**config.mk**
```make
export PLATFORM = ihp-sg13g2
export DESIGN_NAME = sdm_adc_acq_sequencer
export DESIGN_NICKNAME = d
export VERILOG_FILES = /design/src/rtl/sdm_adc_pkg.sv /design/src/rtl/sdm_adc_acq_sequencer_strobe_gen.sv /design/src/rtl/sdm_adc_acq_sequencer.sv
export SDC_FILE = /design/constraint.sdc
export NUM_CORES = 1
export LEC_CHECK = 0
export BUFFER_PORTS_ARGS = -buffer_cell sg13g2_buf_2
export CORE_ASPECT_RATIO = 1.2
export CORE_MARGIN = 18
export CORE_UTILIZATION = 43
export DETAILED_ROUTE_END_ITERATION = 10
export GPL_ROUTABILITY_DRIVEN = 0
export SETUP_SLACK_MARGIN = 0.2
export SKIP_LAST_GASP = 1
export SYNTH_ARGS = -nofsm -noshare
export SYNTH_HDL_FRONTEND = slang
export SYNTH_HIERARCHICAL = 1
export SYNTH_SLANG_ARGS = --single-unit
```
**constraint.sdc**
```tcl
create_clock -name clk -period 5.1 [get_ports clk]
set_input_delay 0.765 -clock clk [delete_from_list [all_inputs] [get_ports clk]]
set_output_delay 0.765 -clock clk [all_outputs]
set_load 0.005 [all_outputs]
```
**src/rtl/sdm_adc_pkg.sv**
```systemverilog
// Shared types and defaults for the SDM/ADC acquisition sequencer.
// Holds the state encoding, the default strobe periods and the period-resolve helper.
package sdm_adc_pkg;

  typedef enum logic [1:0] {
    StIdle = 2'd0,
    StArm  = 2'd1,
    StRun  = 2'd2,
    StDone = 2'd3
  } acq_state_e;

  localparam int unsigned AdcCycDefault = 20;
  localparam int unsigned SdmCycDefault = 4;

  // A period below 2 cannot produce distinct one-cycle pulses, so it falls back to the default.
  function automatic int unsigned resolve_period(input int unsigned val, input int unsigned dflt);
    return (val < 2) ? dflt : val;
  endfunction

endpackage

```
**src/rtl/sdm_adc_acq_sequencer_strobe_gen.sv**
```systemverilog
// Programmable period counter producing a registered one-cycle strobe.
// issued_o/dropped_o report, at the raising edge, whether the strobe goes out or is suppressed.
module sdm_adc_acq_sequencer_strobe_gen #(
  parameter int unsigned DIV_W = 8
) (
  input  logic             clk,
  input  logic             reset,
  input  logic             clear_i,
  input  logic             count_i,
  input  logic             gate_i,
  input  logic             suppress_i,
  input  logic [DIV_W-1:0] period_i,
  output logic             strobe_o,
  output logic             issued_o,
  output logic             dropped_o
);

  logic [DIV_W-1:0] cnt_q, cnt_d;
  logic             strobe_q, strobe_d;
  logic             hit;

  assign hit = count_i && (cnt_q == (period_i - DIV_W'(1)));

  always_comb begin
    cnt_d = cnt_q;
    if (clear_i) begin
      cnt_d = '0;
    end else if (count_i) begin
      cnt_d = hit ? '0 : cnt_q + DIV_W'(1);
    end
  end

  // The counter keeps running when suppressed so the time base is not shifted.
  always_comb begin
    issued_o  = hit && gate_i && !suppress_i;
    dropped_o = hit && gate_i && suppress_i;
    strobe_d  = issued_o;
  end

  always_ff @(posedge clk or posedge reset) begin
    if (reset) begin
      cnt_q    <= '0;
      strobe_q <= 1'b0;
    end else begin
      cnt_q    <= cnt_d;
      strobe_q <= strobe_d;
    end
  end

  assign strobe_o = strobe_q;

endmodule

```
**src/rtl/sdm_adc_acq_sequencer.sv**
```systemverilog
// Acquisition controller generating ADC/SDM sample strobes for the data aggregator.
// Runs finite or continuous acquisitions, honours FIFO backpressure and counts dropped frames.
module sdm_adc_acq_sequencer
  import sdm_adc_pkg::*;
#(
  parameter int unsigned ADC_CYC = AdcCycDefault,
  parameter int unsigned SDM_CYC = SdmCycDefault,
  parameter int unsigned DIV_W   = 8,
  parameter int unsigned CNT_W   = 32
) (
  input  logic             clk,
  input  logic             reset,
  input  logic             start,
  input  logic             stop,
  input  logic             trig_sel,
  input  logic             trig_ext,
  input  logic [CNT_W-1:0] n_frames,
  input  logic [DIV_W-1:0] adc_div,
  input  logic [DIV_W-1:0] sdm_div,
  input  logic             fifo_full,
  output logic             adc_q_valid,
  output logic             sdm_q_valid,
  output logic             busy,
  output logic             done,
  output logic [CNT_W-1:0] frame_cnt,
  output logic [CNT_W-1:0] drop_cnt
);

  acq_state_e       state_q, state_d;
  logic [DIV_W-1:0] adc_per_q, adc_per_d;
  logic [DIV_W-1:0] sdm_per_q, sdm_per_d;
  logic [CNT_W-1:0] n_frames_q, n_frames_d;
  logic [CNT_W-1:0] frame_cnt_q, frame_cnt_d;
  logic [CNT_W-1:0] drop_cnt_q, drop_cnt_d;
  logic             busy_q, busy_d;
  logic             done_q, done_d;
  logic             trig_prev_q;
  logic             launch, last_frame, running, gate;
  logic             adc_issued, adc_dropped;
  logic             unused_sdm_issued, unused_sdm_dropped;

  // The strobe that brought frame_cnt up to the target is visible now, so stop after it.
  assign last_frame = adc_q_valid && (n_frames_q != '0) && (frame_cnt_q == n_frames_q);
  assign running    = (state_q == StRun);
  assign gate       = (state_d == StRun);

  always_comb begin
    state_d = state_q;
    launch  = 1'b0;
    case (state_q)
      StIdle, StDone: begin
        if (start) begin
          launch  = 1'b1;
          state_d = stop ? StDone : StArm;
        end
      end
      StArm: begin
        if (stop) begin
          state_d = StDone;
        end else if (!trig_sel || (trig_ext && !trig_prev_q)) begin
          state_d = StRun;
        end
      end
      StRun: begin
        if (stop || last_frame) begin
          state_d = StDone;
        end
      end
      default: state_d = StIdle;
    endcase
  end

  always_comb begin
    adc_per_d   = adc_per_q;
    sdm_per_d   = sdm_per_q;
    n_frames_d  = n_frames_q;
    frame_cnt_d = frame_cnt_q;
    drop_cnt_d  = drop_cnt_q;
    if (launch) begin
      adc_per_d   = DIV_W'(resolve_period(32'(adc_div), ADC_CYC));
      sdm_per_d   = DIV_W'(resolve_period(32'(sdm_div), SDM_CYC));
      n_frames_d  = n_frames;
      frame_cnt_d = '0;
      drop_cnt_d  = '0;
    end else begin
      if (adc_issued) begin
        frame_cnt_d = frame_cnt_q + CNT_W'(1);
      end
      if (adc_dropped && (drop_cnt_q != '1)) begin
        drop_cnt_d = drop_cnt_q + CNT_W'(1);
      end
    end
    busy_d = (state_d == StArm) || (state_d == StRun);
    done_d = (state_d == StDone);
  end

  always_ff @(posedge clk or posedge reset) begin
    if (reset) begin
      state_q     <= StIdle;
      adc_per_q   <= DIV_W'(ADC_CYC);
      sdm_per_q   <= DIV_W'(SDM_CYC);
      n_frames_q  <= '0;
      frame_cnt_q <= '0;
      drop_cnt_q  <= '0;
      busy_q      <= 1'b0;
      done_q      <= 1'b0;
      trig_prev_q <= 1'b0;
    end else begin
      state_q     <= state_d;
      adc_per_q   <= adc_per_d;
      sdm_per_q   <= sdm_per_d;
      n_frames_q  <= n_frames_d;
      frame_cnt_q <= frame_cnt_d;
      drop_cnt_q  <= drop_cnt_d;
      busy_q      <= busy_d;
      done_q      <= done_d;
      trig_prev_q <= trig_ext;
    end
  end

  sdm_adc_acq_sequencer_strobe_gen #(
    .DIV_W(DIV_W)
  ) u_adc_strobe (
    .clk       (clk),
    .reset     (reset),
    .clear_i   (!running),
    .count_i   (running),
    .gate_i    (gate),
    .suppress_i(fifo_full),
    .period_i  (adc_per_q),
    .strobe_o  (adc_q_valid),
    .issued_o  (adc_issued),
    .dropped_o (adc_dropped)
  );

  sdm_adc_acq_sequencer_strobe_gen #(
    .DIV_W(DIV_W)
  ) u_sdm_strobe (
    .clk       (clk),
    .reset     (reset),
    .clear_i   (!running),
    .count_i   (running),
    .gate_i    (gate),
    .suppress_i(fifo_full),
    .period_i  (sdm_per_q),
    .strobe_o  (sdm_q_valid),
    .issued_o  (unused_sdm_issued),
    .dropped_o (unused_sdm_dropped)
  );

  assign busy      = busy_q;
  assign done      = done_q;
  assign frame_cnt = frame_cnt_q;
  assign drop_cnt  = drop_cnt_q;

endmodule

```
After elaboration in Yosys (flattened, before gate mapping)

Cells that the tools add are included.

Register bits: 135
Input bits: 55
Output and inout port bits: 68
Word-level logic and storage cells: 71

Add/sub/neg operators: 6
$lt $le $gt $ge: 2
Equal/unequal tests: 10
Multiplexer cells: 18
Reduce and logical (&&, ||, !) cells: 22

Operator list:

| operator                                                                      | count |
|---|---|
| 32-bit 2-to-1 mux                                                             | 4 |
| 32-bit by 1-bit adder with 32-bit output (second input constant)              | 2 |
| 8-bit 2-to-1 mux                                                              | 6 |
| 32-bit == test                                                                | 1 |
| 32-bit inequality test (second input constant)                                | 1 |
| 32-bit nonzero test                                                           | 1 |
| 8-bit by 1-bit adder with 8-bit output (second input constant)                | 2 |
| 8-bit == test                                                                 | 2 |
| 8-bit by 2-bit less-than comparator with 1-bit output (second input constant) | 2 |
| 8-bit by 1-bit subtractor with 8-bit output (second input constant)           | 2 |
| 1-bit logical AND                                                             | 11 |
| 2-bit 2-to-1 mux                                                              | 5 |
| 2-bit == test (second input constant)                                         | 4 |
| 2-bit case mux with 3 select lines                                            | 1 |
| 2-bit by 1-bit == test with 1-bit output (second input constant)              | 2 |
| 2-bit nonzero test                                                            | 2 |
| 1-bit zero test                                                               | 3 |
| 1-bit logical OR                                                              | 3 |
| 2-bit zero test                                                               | 1 |
| 1-bit 2-to-1 mux                                                              | 2 |
| 2-bit OR reduction                                                            | 1 |

Logic depth before layout (Yosys ltp)

Gate-level depths: netlist of the first run.

Depth in word-level cells: 12
Depth in mapped cells: 16
Gate-level depth less buffers: 12

Modules after synthesis

Netlist of the first run, hierarchy kept.

Modules (own cells, without submodules):

| module                           | instances | cells an instance | area each (um2) | seq. area each (um2) |
|---|---|---|---|---|
| sdm_adc_acq_sequencer            | 1         | 576               | 10762.9         | 5731.7 |
| sdm_adc_acq_sequencer_strobe_gen | 2         | 78                | 1170.3          | 440.9 |

Worst setup path before layout of the first run

OpenSTA, ideal clock, no wires.

Kind: input to register
Start: input trig_ext
End: register frame_cnt_q[31], in the netlist frame_cnt[31]
Setup time: 122 ps
Arrival time: 2534 ps
Required time: 4978 ps
Setup slack: 2445 ps
Stages on the path: 13
Buffers on the path: 2
Cell sequence: nand2b_1 > a21oi_1 > a21oi_1 > nor3_1 > inv_1 > nor4_1 > and4_1 > buf_2 > and4_1 > buf_1 > nand4_1 > nor3_2 > mux2_1

Word-level cells in the longest chain between the ends: 9

RTL lines:

| what                                | RTL line                               | RTL |
|---|---|---|
| start: declaration                  | sdm_adc_acq_sequencer.sv:16            | `input logic trig_ext,` |
| 1-bit logical AND                   | sdm_adc_acq_sequencer.sv:60            | `end else if (!trig_sel \|\| (trig_ext && !trig_prev_q)) begin` |
| 1-bit logical OR                    | sdm_adc_acq_sequencer.sv:60            |  |
| 2-bit 2-to-1 mux                    | sdm_adc_acq_sequencer.sv:60            |  |
| 2-bit 2-to-1 mux                    | sdm_adc_acq_sequencer.sv:58            | `if (stop) begin` |
| 2-bit case mux with 3 select lines  | sdm_adc_acq_sequencer.sv:50            | `case (state_q)` |
| 2-bit == test                       | sdm_adc_acq_sequencer.sv:45            | `assign gate = (state_d == StRun);` |
| via gate                            | sdm_adc_acq_sequencer.sv:38            | `logic launch, last_frame, running, gate;` |
| 1-bit logical AND (2 in series)     | sdm_adc_acq_sequencer_strobe_gen.sv:35 | `issued_o = hit && gate_i && !suppress_i;` |
| via adc_issued                      | sdm_adc_acq_sequencer.sv:39            | `logic adc_issued, adc_dropped;` |
| 2-bit nonzero test (no source line) | -                                      |  |
| end signal: assignment              | sdm_adc_acq_sequencer.sv:113           | `frame_cnt_q <= frame_cnt_d;` |
| end: declaration                    | sdm_adc_acq_sequencer.sv:33            | `logic [CNT_W-1:0] frame_cnt_q, frame_cnt_d;` |

The timed path passes the listed nets, and every way through them passes these cells.
A chain may end at the register's enable or synchronous reset.

Final worst setup path of the first run

Start: register n_frames_q[20]
End: register frame_cnt_q[21], in the netlist frame_cnt[21]

Word-level cells in the longest chain between the ends: 10
Elaborated cells between the ends (all ways): 11
Classes of those cells: eq/ne: 2; mux: 2; reduce/logical: 7

RTL lines:

| what                                  | RTL line                               | RTL |
|---|---|---|
| start: declaration                    | sdm_adc_acq_sequencer.sv:32            | `logic [CNT_W-1:0] n_frames_q, n_frames_d;` |
| start signal: assignment              | sdm_adc_acq_sequencer.sv:112           | `n_frames_q <= n_frames_d;` |
| 32-bit nonzero test                   | sdm_adc_acq_sequencer.sv:43            | `assign last_frame = adc_q_valid && (n_frames_q != '0) && (frame_cnt_q == n_frames_q);` |
| 1-bit logical AND                     | sdm_adc_acq_sequencer.sv:43            |  |
| 1-bit logical AND *                   | sdm_adc_acq_sequencer.sv:43            |  |
| 1-bit logical OR *                    | sdm_adc_acq_sequencer.sv:65            | `if (stop \|\| last_frame) begin` |
| 2-bit 2-to-1 mux *                    | sdm_adc_acq_sequencer.sv:65            |  |
| 2-bit case mux with 3 select lines *  | sdm_adc_acq_sequencer.sv:50            |  |
| 2-bit == test *                       | sdm_adc_acq_sequencer.sv:45            |  |
| via gate                              | sdm_adc_acq_sequencer.sv:38            |  |
| 1-bit logical AND * (2 in series)     | sdm_adc_acq_sequencer_strobe_gen.sv:35 |  |
| via adc_issued                        | sdm_adc_acq_sequencer.sv:39            |  |
| 2-bit nonzero test (no source line) * | -                                      |  |

Mark *: on every way through the listed nets, which the timed path passes. The rest lies on a longest branch.

==> results of run 1 <==
## worst paths after layout
| kind | startpoint | to | slack [ns] |
|---|---|---|---|
| min | adc_per_q[2]$_DFFE_PP1P_ | adc_per_q[2]$_DFFE_PP1P_ | 0.30 |
| max reg2reg | n_frames_q[20]$_DFFE_PP0P_ | frame_cnt[21]$_DFFE_PP0P_ | 2.16 |
| min in group asynchronous | reset | u_sdm_strobe/strobe_o$_DFF_PP0_ | 0.63 |
| max | n_frames_q[20]$_DFFE_PP0P_ | frame_cnt[21]$_DFFE_PP0P_ | 2.16 |
| max in group asynchronous | reset | frame_cnt[16]$_DFFE_PP0P_ | 3.09 |
| min reg2reg | adc_per_q[2]$_DFFE_PP1P_ | adc_per_q[2]$_DFFE_PP1P_ | 0.30 |
## layer usage
layer	routed length, µm	share of wire (%)	vias up
Metal1	-	-	3035
Metal2	13930	52	2629
Metal3	12340	46	105
Metal4	655	2.4	0
Metal5	0	0	-
## power by group
group          switching (mW)  internal, mW
clock network           0.389         0.933
registers              0.0728          1.56
logic                   0.127         0.137
## sequential cells by signal, summed over array words and instances (netlist names), 2 cells and up
name                cells
u_sdm_strobe/cnt_q      8
drop_cnt               32
sdm_per_q               8
state_q                 2
n_frames_q             32
adc_per_q               8
frame_cnt              32
u_adc_strobe/cnt_q      8
## layout by cell type (no fill, tap or decap), types with 16 or more instances in the layout
cell type	instances
nand3_1	18
nand4_1	26
nor3_1	50
nand2_1	36
buf_1	47
buf_16	16
xor2_1	59
xnor2_1	31
nor4_1	29
inv_1	36
a21oi_1	29
mux2_1	54
nor2_1	61
and2_1	28
o21ai_1	27
buf_8	33
buf_2	122
dfrbpq_1	135
## metrics by stage
step | power, mW | hold WS [ns] | utilization [%] | cells
2_1_floorplan | 1.828 | 0.2625 | - | 731
3_3_place_gp | 1.909 | 0.2877 | 47.37 | 863
3_5_place_dp | 1.911 | 0.2813 | 47.37 | 863
4_1_cts | 3.237 | 0.3007 | 52.50 | 919
5_1_grt | 3.325 | 0.3097 | 52.50 | 919
6_report | 3.223 | 0.2976 | 52.50 | 919
## final cells by class
class,count,area [µm²]
clock inverters,7,38.10
clock buffers,49,1504
repair buffers,169,1448
inverters,29,157.9
multi-input cells,530,6004
fillers,1656,14260
flip-flops and latches,135,6613
## worst reg2reg max path, stage by stage, from the launching register on
cell      delay [ns]
dfrbpq_1        0.20
nor4_1          0.26
nand4_1         0.17
nor2_1          0.08
nor4_1          0.12
nor3_1          0.22
inv_1           0.07
nor4_1          0.41
and4_1          0.32
nand4_1         0.50
nor4_1          0.28
xnor2_1         0.14
nor2_1          0.05
==> metrics.md, run 1 <==
| Metric | Value |
|---|---|
| Slew @ Worst Pin | `around 0.56 ns` |
| Worst Path Max Fanout | `8` |
| Antenna violations before repair | `0` |
| I/O Pins | `around 120` |
| N_taps | `0` |
| Clk_skew | `0.008525 ns` |
| Post-CTS Resized | `0` |
| Fin. Hold Viols | `0` |
| Remaining antenna violation count | `0` |
| CTS Hold Bufs | `0` |
| Leak Pwr | `between 900 and 1000 nW` |
| First-pass DRT Iterations | `5` |
| Post-Route Setup TNS | `0 ns` |
| Data arrival time of the worst path | `approximately 3.2 ns` |
| Max Clk Rate | `339.8 MHz` |
| Syn avg cell area | `17.91 µm²` |
| Post-Synthesis Cells | `between 700 and 800` |
| Vias in the first global route | `5934` |
| Pre-CTS setup slack | `~1.9 ns` |
| Share of cells above drive strength 1 | `19.80%` |
| Clock sinks | `around 140` |
| Total wire length | `26930 µm` |
| GRT Total Usage | `8.152%` |
| Syn. warnings | `5` |
| Fin area | `15770 µm²` |
| Largest net degree at the start of global routing | `17` |
| # Post-CTS Setup Buffers | `0` |
| Status | `finished with violations` |
| Fin nets | `969` |
| Via/cell ratio | `6.277` |
| TritonCTS clock tree | `built` |
| Levels on crit path | `12` |
| Die area | `around 44000 µm²` |
| CP cell instances | `nor4_1 -> nand4_1 -> nor2_1 -> nor4_1 -> nor3_1 -> inv_1 -> nor4_1 -> and4_1 -> nand4_1 -> nor4_1 -> xnor2_1 -> nor2_1` |
| Most used cell, CP | `nor4_1` |
| Unrepaired setup endpoints after global routing | `false` |
| Pwr/cell area | `204.4 nW/µm²` |
| Violated checks | `fanout limit` |
| Setup ws final | `2.157 ns` |
| H-Tree Depth | `5` |
| Busiest grt layer | `Metal2` |
| Family with the most delay on the worst path | `simple AND/OR/NAND/NOR gates` |
| Worst skew pair latency | `about 0.37 ns` |
| Reg clk slew, reported paths | `0.02 ns` |
| CTS max path bufs | `3` |
| Syn_nets | `between 700 and 800` |
| Final Max Tran Viols | `0` |
| Setup crit start kind | `flip-flop` |
| Worst EP required | `5.34 ns` |
| Hold path depth | `2` |
| Bufs and invs on worst path | `1` |
| Grt Metal2 use | `20.44%` |
| First-pass GRT wire length | `41280 µm` |
| WS Path Type | `reg -> reg` |
| # diodes | `0` |
| Headroom to the max-slew limit | `between 70% and 80%` |
| Setup violators final | `0` |
| Crit path capture type | `flip-flop` |
| # rows | `50` |
| Worst r2r path cells | `12` |
| Initial DRC count | `around 310` |
| Worst Hold Class | `reg -> reg` |
| PortBufs | `roughly 120` |
| Peak VDD IR | `0.003105 V` |
| Root Buffer | `buf_8` |
| Initial Util | `between 40% and 50%` |
| Die width | `195.3 µm` |
| Max-cap check violation count | `0` |
| Core area | `30030 µm²` |
| Slowest stage delay, CP | `0.50 ns` |
| Metal4 global-route usage | `0.07059%` |
| Crit share post-route | `between 50% and 60%` |
| Wirelength per Cell | `29.30 µm` |
| TritonCTS buffer count | `49` |
| Overflow left after global routing | `0` |
| Die Span Y | `between 200 and 250 µm` |
| GR Layer Usage Metal3 | `12.99%` |
| Detail Placement HPWL | `just over 20000 µm` |
| Slowest cell on the critical path | `nand4_1` |
| Via Count | `5769` |
| Residual DRC | `0` |
| Shortest period the worst path allows | `2.943 ns` |
| Synth Cell Area | `13090 µm²` |
| Area after DPL | `14220 µm²` |
| Area Overhead vs Synth | `20.43%` |
| Pins over their fanout limit | `1` |
No activity file was read; power rests on OpenSTA's default activity.
==> run 2: changes to the inputs <==
clock period = 2.8 ns   (was 5.1 ns; I/O delays follow)
==> run 2 against run 1 <==
Against the previous run:
- the run still ends with fanout limit unresolved
- cell count is 0.76% higher
- critical path depth stayed put
- worst hold slack worse by 0.14 ns
- critical path type unchanged
- largest cell class unchanged
- largest power group unchanged
==> metrics.md, run 2 (synthesis results as in run 1) <==
| Metric | Value |
|---|---|
| Status | `finished with violations` |
| Violated checks | `fanout limit` |
| # rows | `50` |
| Fin. Hold Viols | `0` |
| Core area | `30030 µm²` |
| I/O Pins | `123` |
| H-Tree Depth | `5` |
| Hold path depth | `1` |
| Net Switching | `1.078 mW` |
| Crit path capture type | `flip-flop` |
| Die width | `roughly 200 µm` |
| Share of power burned in the clock network | `40.9%` |
| FF-to-FF Start | `adc_per_q[1]$_DFFE_PP0P_` |
| Commonest non-fill, non-tap cell in the layout | `dfrbpq_1` |
| Wirelength per Cell | `~30 µm` |
| Die Span Y | `approximately 230 µm` |
| # diodes | `0` |
| Slew @ Worst Pin | `0.4501 ns` |
| Detail Placement HPWL | `21280 µm` |
| Reg2Reg Setup Slack | `0.42 ns` |
| GRT Total Usage | `8.345%` |
| Pins over their fanout limit | `1` |
| Total wire length | `27640 µm` |
| Residual DRC | `0` |
| Clk_skew | `0.01525 ns` |
| Switching part of the total | `roughly 18%` |
| Pwr/cell area | `370.7 nW/µm²` |
| Share of cells above drive strength 1 | `20.30%` |
| Reg clk slew, reported paths | `0.03 ns` |
| CTS Hold Bufs | `0` |
| Shortest period the worst path allows | `around 2.4 ns` |
| Combinational group share of total power | `under 10%` |
| Part of the power in registers | `50.7%` |
| Initial Util | `a little over two fifths` |
| Headroom to the max-slew limit | `82.05%` |
| Crit share post-route | `84.86%` |
| First-pass GRT wire length | `42600 µm` |
| Leak Pwr | `982.6 nW` |
| Worst skew pair latency | `0.37 ns` |
| Peak VDD IR | `just under 0.005 V` |
| Worst r2r path cells | `12` |
| Crit Reg-Reg Endpoint | `drop_cnt[21]$_DFFE_PP0P_` |
| Initial DRC count | `about 370` |
| Pint | `4.801 mW` |
| Final Max Tran Viols | `0` |
| Antenna violations before repair | `0` |
| Unrepaired setup endpoints after global routing | `false` |
| TritonCTS buffer count | `between 40 and 50` |
| Post-Route Setup TNS | `0 ns` |
| Grt Metal2 use | `20.64%` |
| Setup ws final | `between 0.4 and 0.5 ns` |
| Worst EP required | `3.05 ns` |
| Clock sinks | `roughly 140` |
| Routed wl Metal3 | `12540 µm` |
| Metal4 global-route usage | `0.04034%` |
| N_taps | `0` |
| First-pass DRT Iterations | `4` |
| Via/cell ratio | `6.352` |
| CTS max path bufs | `3` |
| GR Layer Usage Metal3 | `13.53%` |
| Remaining antenna violation count | `0` |
| Via Count | `5882` |
| Crit path launch | `adc_per_q[1]$_DFFE_PP0P_` |
| Die area | `44350 µm²` |
| WS Path Type | `reg -> reg` |
| Max Clk Rate | `420.9 MHz` |
| Min-delay src | `trig_ext` |
| Final Power | `5.880 mW` |
| Setup violators final | `0` |
| Worst Hold Class | `in -> reg` |
| Busiest grt layer | `Metal2` |
| Vias in the first global route | `6215` |
| Root Buffer | `buf_8` |
| Fin nets | `976` |
| PortBufs | `122` |
| WL Metal4 | `662 µm` |
| Largest net degree at the start of global routing | `17` |
| Area Overhead vs Synth | `21.16%` |
| Max-cap check violation count | `0` |
| Overflow left after global routing | `0` |
| Setup crit start kind | `flip-flop` |
| Worst Path Max Fanout | `8` |
| Data arrival time of the worst path | `~2.6 ns` |
| TritonCTS clock tree | `built` |
| Commonest cells after routing, fill and taps aside | `dfrbpq_1, buf_2, nor2_1` |
| Metal2 WL | `roughly 14000 µm` |
| Pre-CTS setup slack | `0.2172 ns` |
| Endpoint, Worst Hold | `trig_prev_q$_DFF_PP0_` |
run 2: cell types whose count changed in the layout (fill, tap and decap cells not counted), sizes merged:
cell	delta
buf	+7
run 2: repair_timing:
action / in CTS / in global routing
setup buffers: 1 / 0
cloned: 0 / 0
pin swaps: 1 / 0
gates resized for setup: 0 / 3
endpoints found under the setup margin: 1 / 28
run 2: worst max path at each step:
stage	end	slack, ns	cells past startpoint
final	drop_cnt[21]$_DFFE_PP0P_	0.42	12
after global placement	frame_cnt[31]$_DFFE_PP0P_	0.32	12
after detailed placement	frame_cnt[31]$_DFFE_PP0P_	0.22	12
after global routing	drop_cnt[17]$_DFFE_PP0P_	0.20	12
after CTS	frame_cnt[11]$_DFFE_PP0P_	0.22	13
after floorplan	frame_cnt[31]$_DFFE_PP0P_	0.45	13
run 2: cell type report:
class,instances,area (µm²)
inverter,29,159.7
clock inverter,7,38.10
multi-input combinational,530,6033
fill,1667,14170
timing repair buffer,176,1513
clock buffer,49,1504
sequential,135,6613
run 2: layer usage:
layer   vias to the layer above  part of all wire, %
Metal1                     3067                    -
Metal2                     2728                   52
Metal3                       84                   45
Metal4                        3                  2.4
Metal5                        -                0.090
run 2: critical path, stage by stage (launching register included):
cell      delay [ns]
dfrbpq_1        0.24
nor4_2          0.22
xnor2_1         0.13
a221oi_1        0.11
or3_1           0.20
nor2_2          0.17
and3_1          0.20
and3_1          0.16
and2_1          0.16
nand2_1         0.13
buf_1           0.17
nor3_1          0.17
mux2_1          0.20
run 2: power groups by stage:
stage,sequential (mW),clock (mW),combinational (mW)
final,2.98,2.40,0.497
after global routing,3.00,2.51,0.548
after CTS,2.98,2.42,0.498
after detailed placement,3.00,0,0.491
after global placement,2.99,0,0.491
after floorplan,2.95,0,0.369
run 2: metrics by stage:
step,hold slack (ns),instances,area (µm²),util [%]
final,0.1547,926,15860,52.82
after CTS,0.1327,926,15830,52.73
after floorplan,0.2625,731,13090,-
after detailed placement,0.2757,869,14280,47.54
after global routing,0.1252,926,15860,52.82
after global placement,0.2722,869,14280,47.54
==> run 3: changes to the inputs <==
clock period = 2.23 ns   (was 2.8 ns; I/O delays follow)
==> run 3 against run 2 <==
Against the previous run:
- the flow still finishes with violations (fanout limit)
- sequential power rose by 26%
- total power up 26%
- die area unchanged
- maximum frequency increased by 16%
- register-to-register slack lost 0.25 ns
- worst hold slack lost 0.042 ns
- cell count is 4.3% higher
- clock skew about the same
==> metrics.md, run 3 (synthesis results as in run 1) <==
| Metric | Value |
|---|---|
| Area Overhead vs Synth | `26.83%` |
| TritonCTS clock tree | `built` |
| Max Clk Rate | `between 400 and 500 MHz` |
| Reg2Reg Setup Slack | `0.18 ns` |
| Crit Reg-Reg Endpoint | `frame_cnt[21]$_DFFE_PP0P_` |
| GRT Total Usage | `8.376%` |
| CTS max path bufs | `3` |
| Die width | `195.3 µm` |
| Fin. Hold Viols | `0` |
| Peak VDD IR | `slightly below 0.007 V` |
| Worst r2r path cells | `14` |
| Clk_skew | `0.01530 ns` |
| Pint | `approximately 6.1 mW` |
| Crit path launch | `adc_per_q[2]$_DFFE_PP1P_` |
| PortBufs | `122` |
| Initial Util | `around 44%` |
| Commonest cells after routing, fill and taps aside | `buf_2, dfrbpq_1, buf_1` |
| Setup violators final | `0` |
| Slowest cell on the critical path | `or3_1` |
| Post-Route Setup TNS | `0 ns` |
| Share of cells above drive strength 1 | `26.50%` |
| TritonCTS buffer count | `49` |
| First-pass DRT Iterations | `4` |
| Data arrival time of the worst path | `2.29 ns` |
| Worst Hold Class | `in -> reg` |
| Worst skew pair latency | `0.38 ns` |
| Wirelength per Cell | `~29 µm` |
| Fin nets | `1016` |
| Residual DRC | `0` |
| Via/cell ratio | `a little over 6` |
| Die area | `between 40000 and 50000 µm²` |
| Part of the power in registers | `50.5%` |
| Via Count | `5921` |
| Total wire length | `28180 µm` |
| Max-cap check violation count | `0` |
| Detail Placement HPWL | `21130 µm` |
| Combinational group share of total power | `~9%` |
| Largest net degree at the start of global routing | `17` |
| WS Path Type | `reg -> reg` |
| Die Span Y | `227.1 µm` |
| Setup crit start kind | `flip-flop` |
| CP cell instances | `inv_4 -> buf_1 -> xor2_1 -> and2_1 -> a221oi_1 -> or3_1 -> nor4_2 -> and4_1 -> buf_2 -> nand4_1 -> buf_4 -> nor4_2 -> xnor2_1 -> nor2_1` |
| Headroom to the max-slew limit | `73.66%` |
| Clock sinks | `between 100 and 150` |
| Pins over their fanout limit | `1` |
| Violated checks | `fanout limit` |
| DP Cell Count | `882` |
| Fill count | `1652` |
| # rows | `50` |
| Most used cell, CP | `nor4_2` |
| Core area | `30030 µm²` |
| Worst EP required | `2.47 ns` |
| First-pass GRT wire length | `42560 µm` |
| Switching part of the total | `18.50%` |
| H-Tree Depth | `5` |
| Status | `finished with violations` |
| Initial DRC count | `304` |
| N_taps | `0` |
| Remaining antenna violation count | `0` |
| # diodes | `0` |
| Antenna violations before repair | `0` |
| Overflow left after global routing | `0` |
| Leak Pwr | `939.2 nW` |
| Unrepaired setup endpoints after global routing | `true` |
| Final Instance Count excl. Fillers | `966` |
| I/O Pins | `123` |
| Crit share post-route | `92.05%` |
| Final Hold Slack | `0.1129 ns` |
| Pwr/cell area | `447.6 nW/µm²` |
| Critical Path Sink | `frame_cnt[21]$_DFFE_PP0P_` |
| Root Buffer | `buf_8` |
| Crit path capture type | `flip-flop` |
| Commonest non-fill, non-tap cell in the layout | `buf_2` |
| Share of power burned in the clock network | `between 40% and 50%` |
| Slowest stage delay, CP | `0.23 ns` |
| Net Switching | `1.375 mW` |
| Final Max Tran Viols | `0` |
| Worst Path Max Fanout | `8` |
| Reg clk slew, reported paths | `0.02 ns` |
| Vias in the first global route | `6130` |
| FF-to-FF Start | `adc_per_q[2]$_DFFE_PP1P_` |
| Final Power | `7.432 mW` |
| Slew @ Worst Pin | `0.6605 ns` |
| Shortest period the worst path allows | `2.053 ns` |
-- run 3: critical path: cells and delay by family (launching register included) --
family | cells | cell delay [ns]
buffers and inverters | 4 | 0.34
AO/OA/AOI/OAI | 1 | 0.07
flip-flops | 1 | 0.19
XOR/XNOR | 2 | 0.26
AND/OR/NAND/NOR | 7 | 1.05
-- run 3: per-layer routing --
layer	global-route usage, %	vias up	wire, µm
Metal1	-	3145	-
Metal2	21.52	2684	15670
Metal3	12.91	90	12030
Metal4	0.1210	2	487
Metal5	0	-	1
-- run 3: worst min-delay path by stage --
stage | start | end | slack [ns] | depth (start not counted)
2_1_floorplan | adc_per_q[2]$_DFFE_PP1P_ | adc_per_q[2]$_DFFE_PP1P_ | 0.26 | 2
3_3_place_gp | adc_per_q[2]$_DFFE_PP1P_ | adc_per_q[2]$_DFFE_PP1P_ | 0.28 | 2
3_5_place_dp | adc_per_q[2]$_DFFE_PP1P_ | adc_per_q[2]$_DFFE_PP1P_ | 0.28 | 2
4_1_cts | trig_ext | trig_prev_q$_DFF_PP0_ | 0.03 | 1
5_1_grt | adc_div[2] | adc_per_q[2]$_DFFE_PP1P_ | 0.06 | 2
6_report | adc_div[2] | adc_per_q[2]$_DFFE_PP1P_ | 0.11 | 2
-- run 3: repair_timing --
item | 4_1_cts | 5_1_grt
hold buffers | 0 | 1
setup buffers | 7 | 20
resized for setup | 12 | 46
endpoints found under the hold margin | 0 | 1
endpoints found under the setup margin | 24 | 49
pin swaps | 5 | 45
-- run 3: cell type report --
cell class / instances / area (µm²) / area share (%)
sequential: 135 / 6630 / 39.93
multi-input combinational: 530 / 6347 / 38.23
timing repair buffer: 216 / 1920 / 11.56
clock buffer: 49 / 1504 / 9.059
inverter: 29 / 165.1 / 0.9944
clock inverter: 7 / 38.10 / 0.2295
-- run 3: power by group through the flow --
stage	registers [mW]	clock network (mW)	logic, mW
detailed placement	3.77	0	0.639
finish	3.75	3.02	0.666
global route	3.77	3.17	0.731
floorplan	3.72	0	0.470
CTS	3.75	3.04	0.648
global placement	3.76	0	0.639
-- run 3: per-stage QoR --
step                      area (µm²)  setup WS [ns]  utilization [%]
after floorplan                13200         0.1938                -
after global placement         14510         0.1275            48.33
after detailed placement       14510        0.07096            48.33
after CTS                      16180         0.1709            53.87
after global routing           16600      -0.006628            55.29
final                          16600         0.1772            55.29
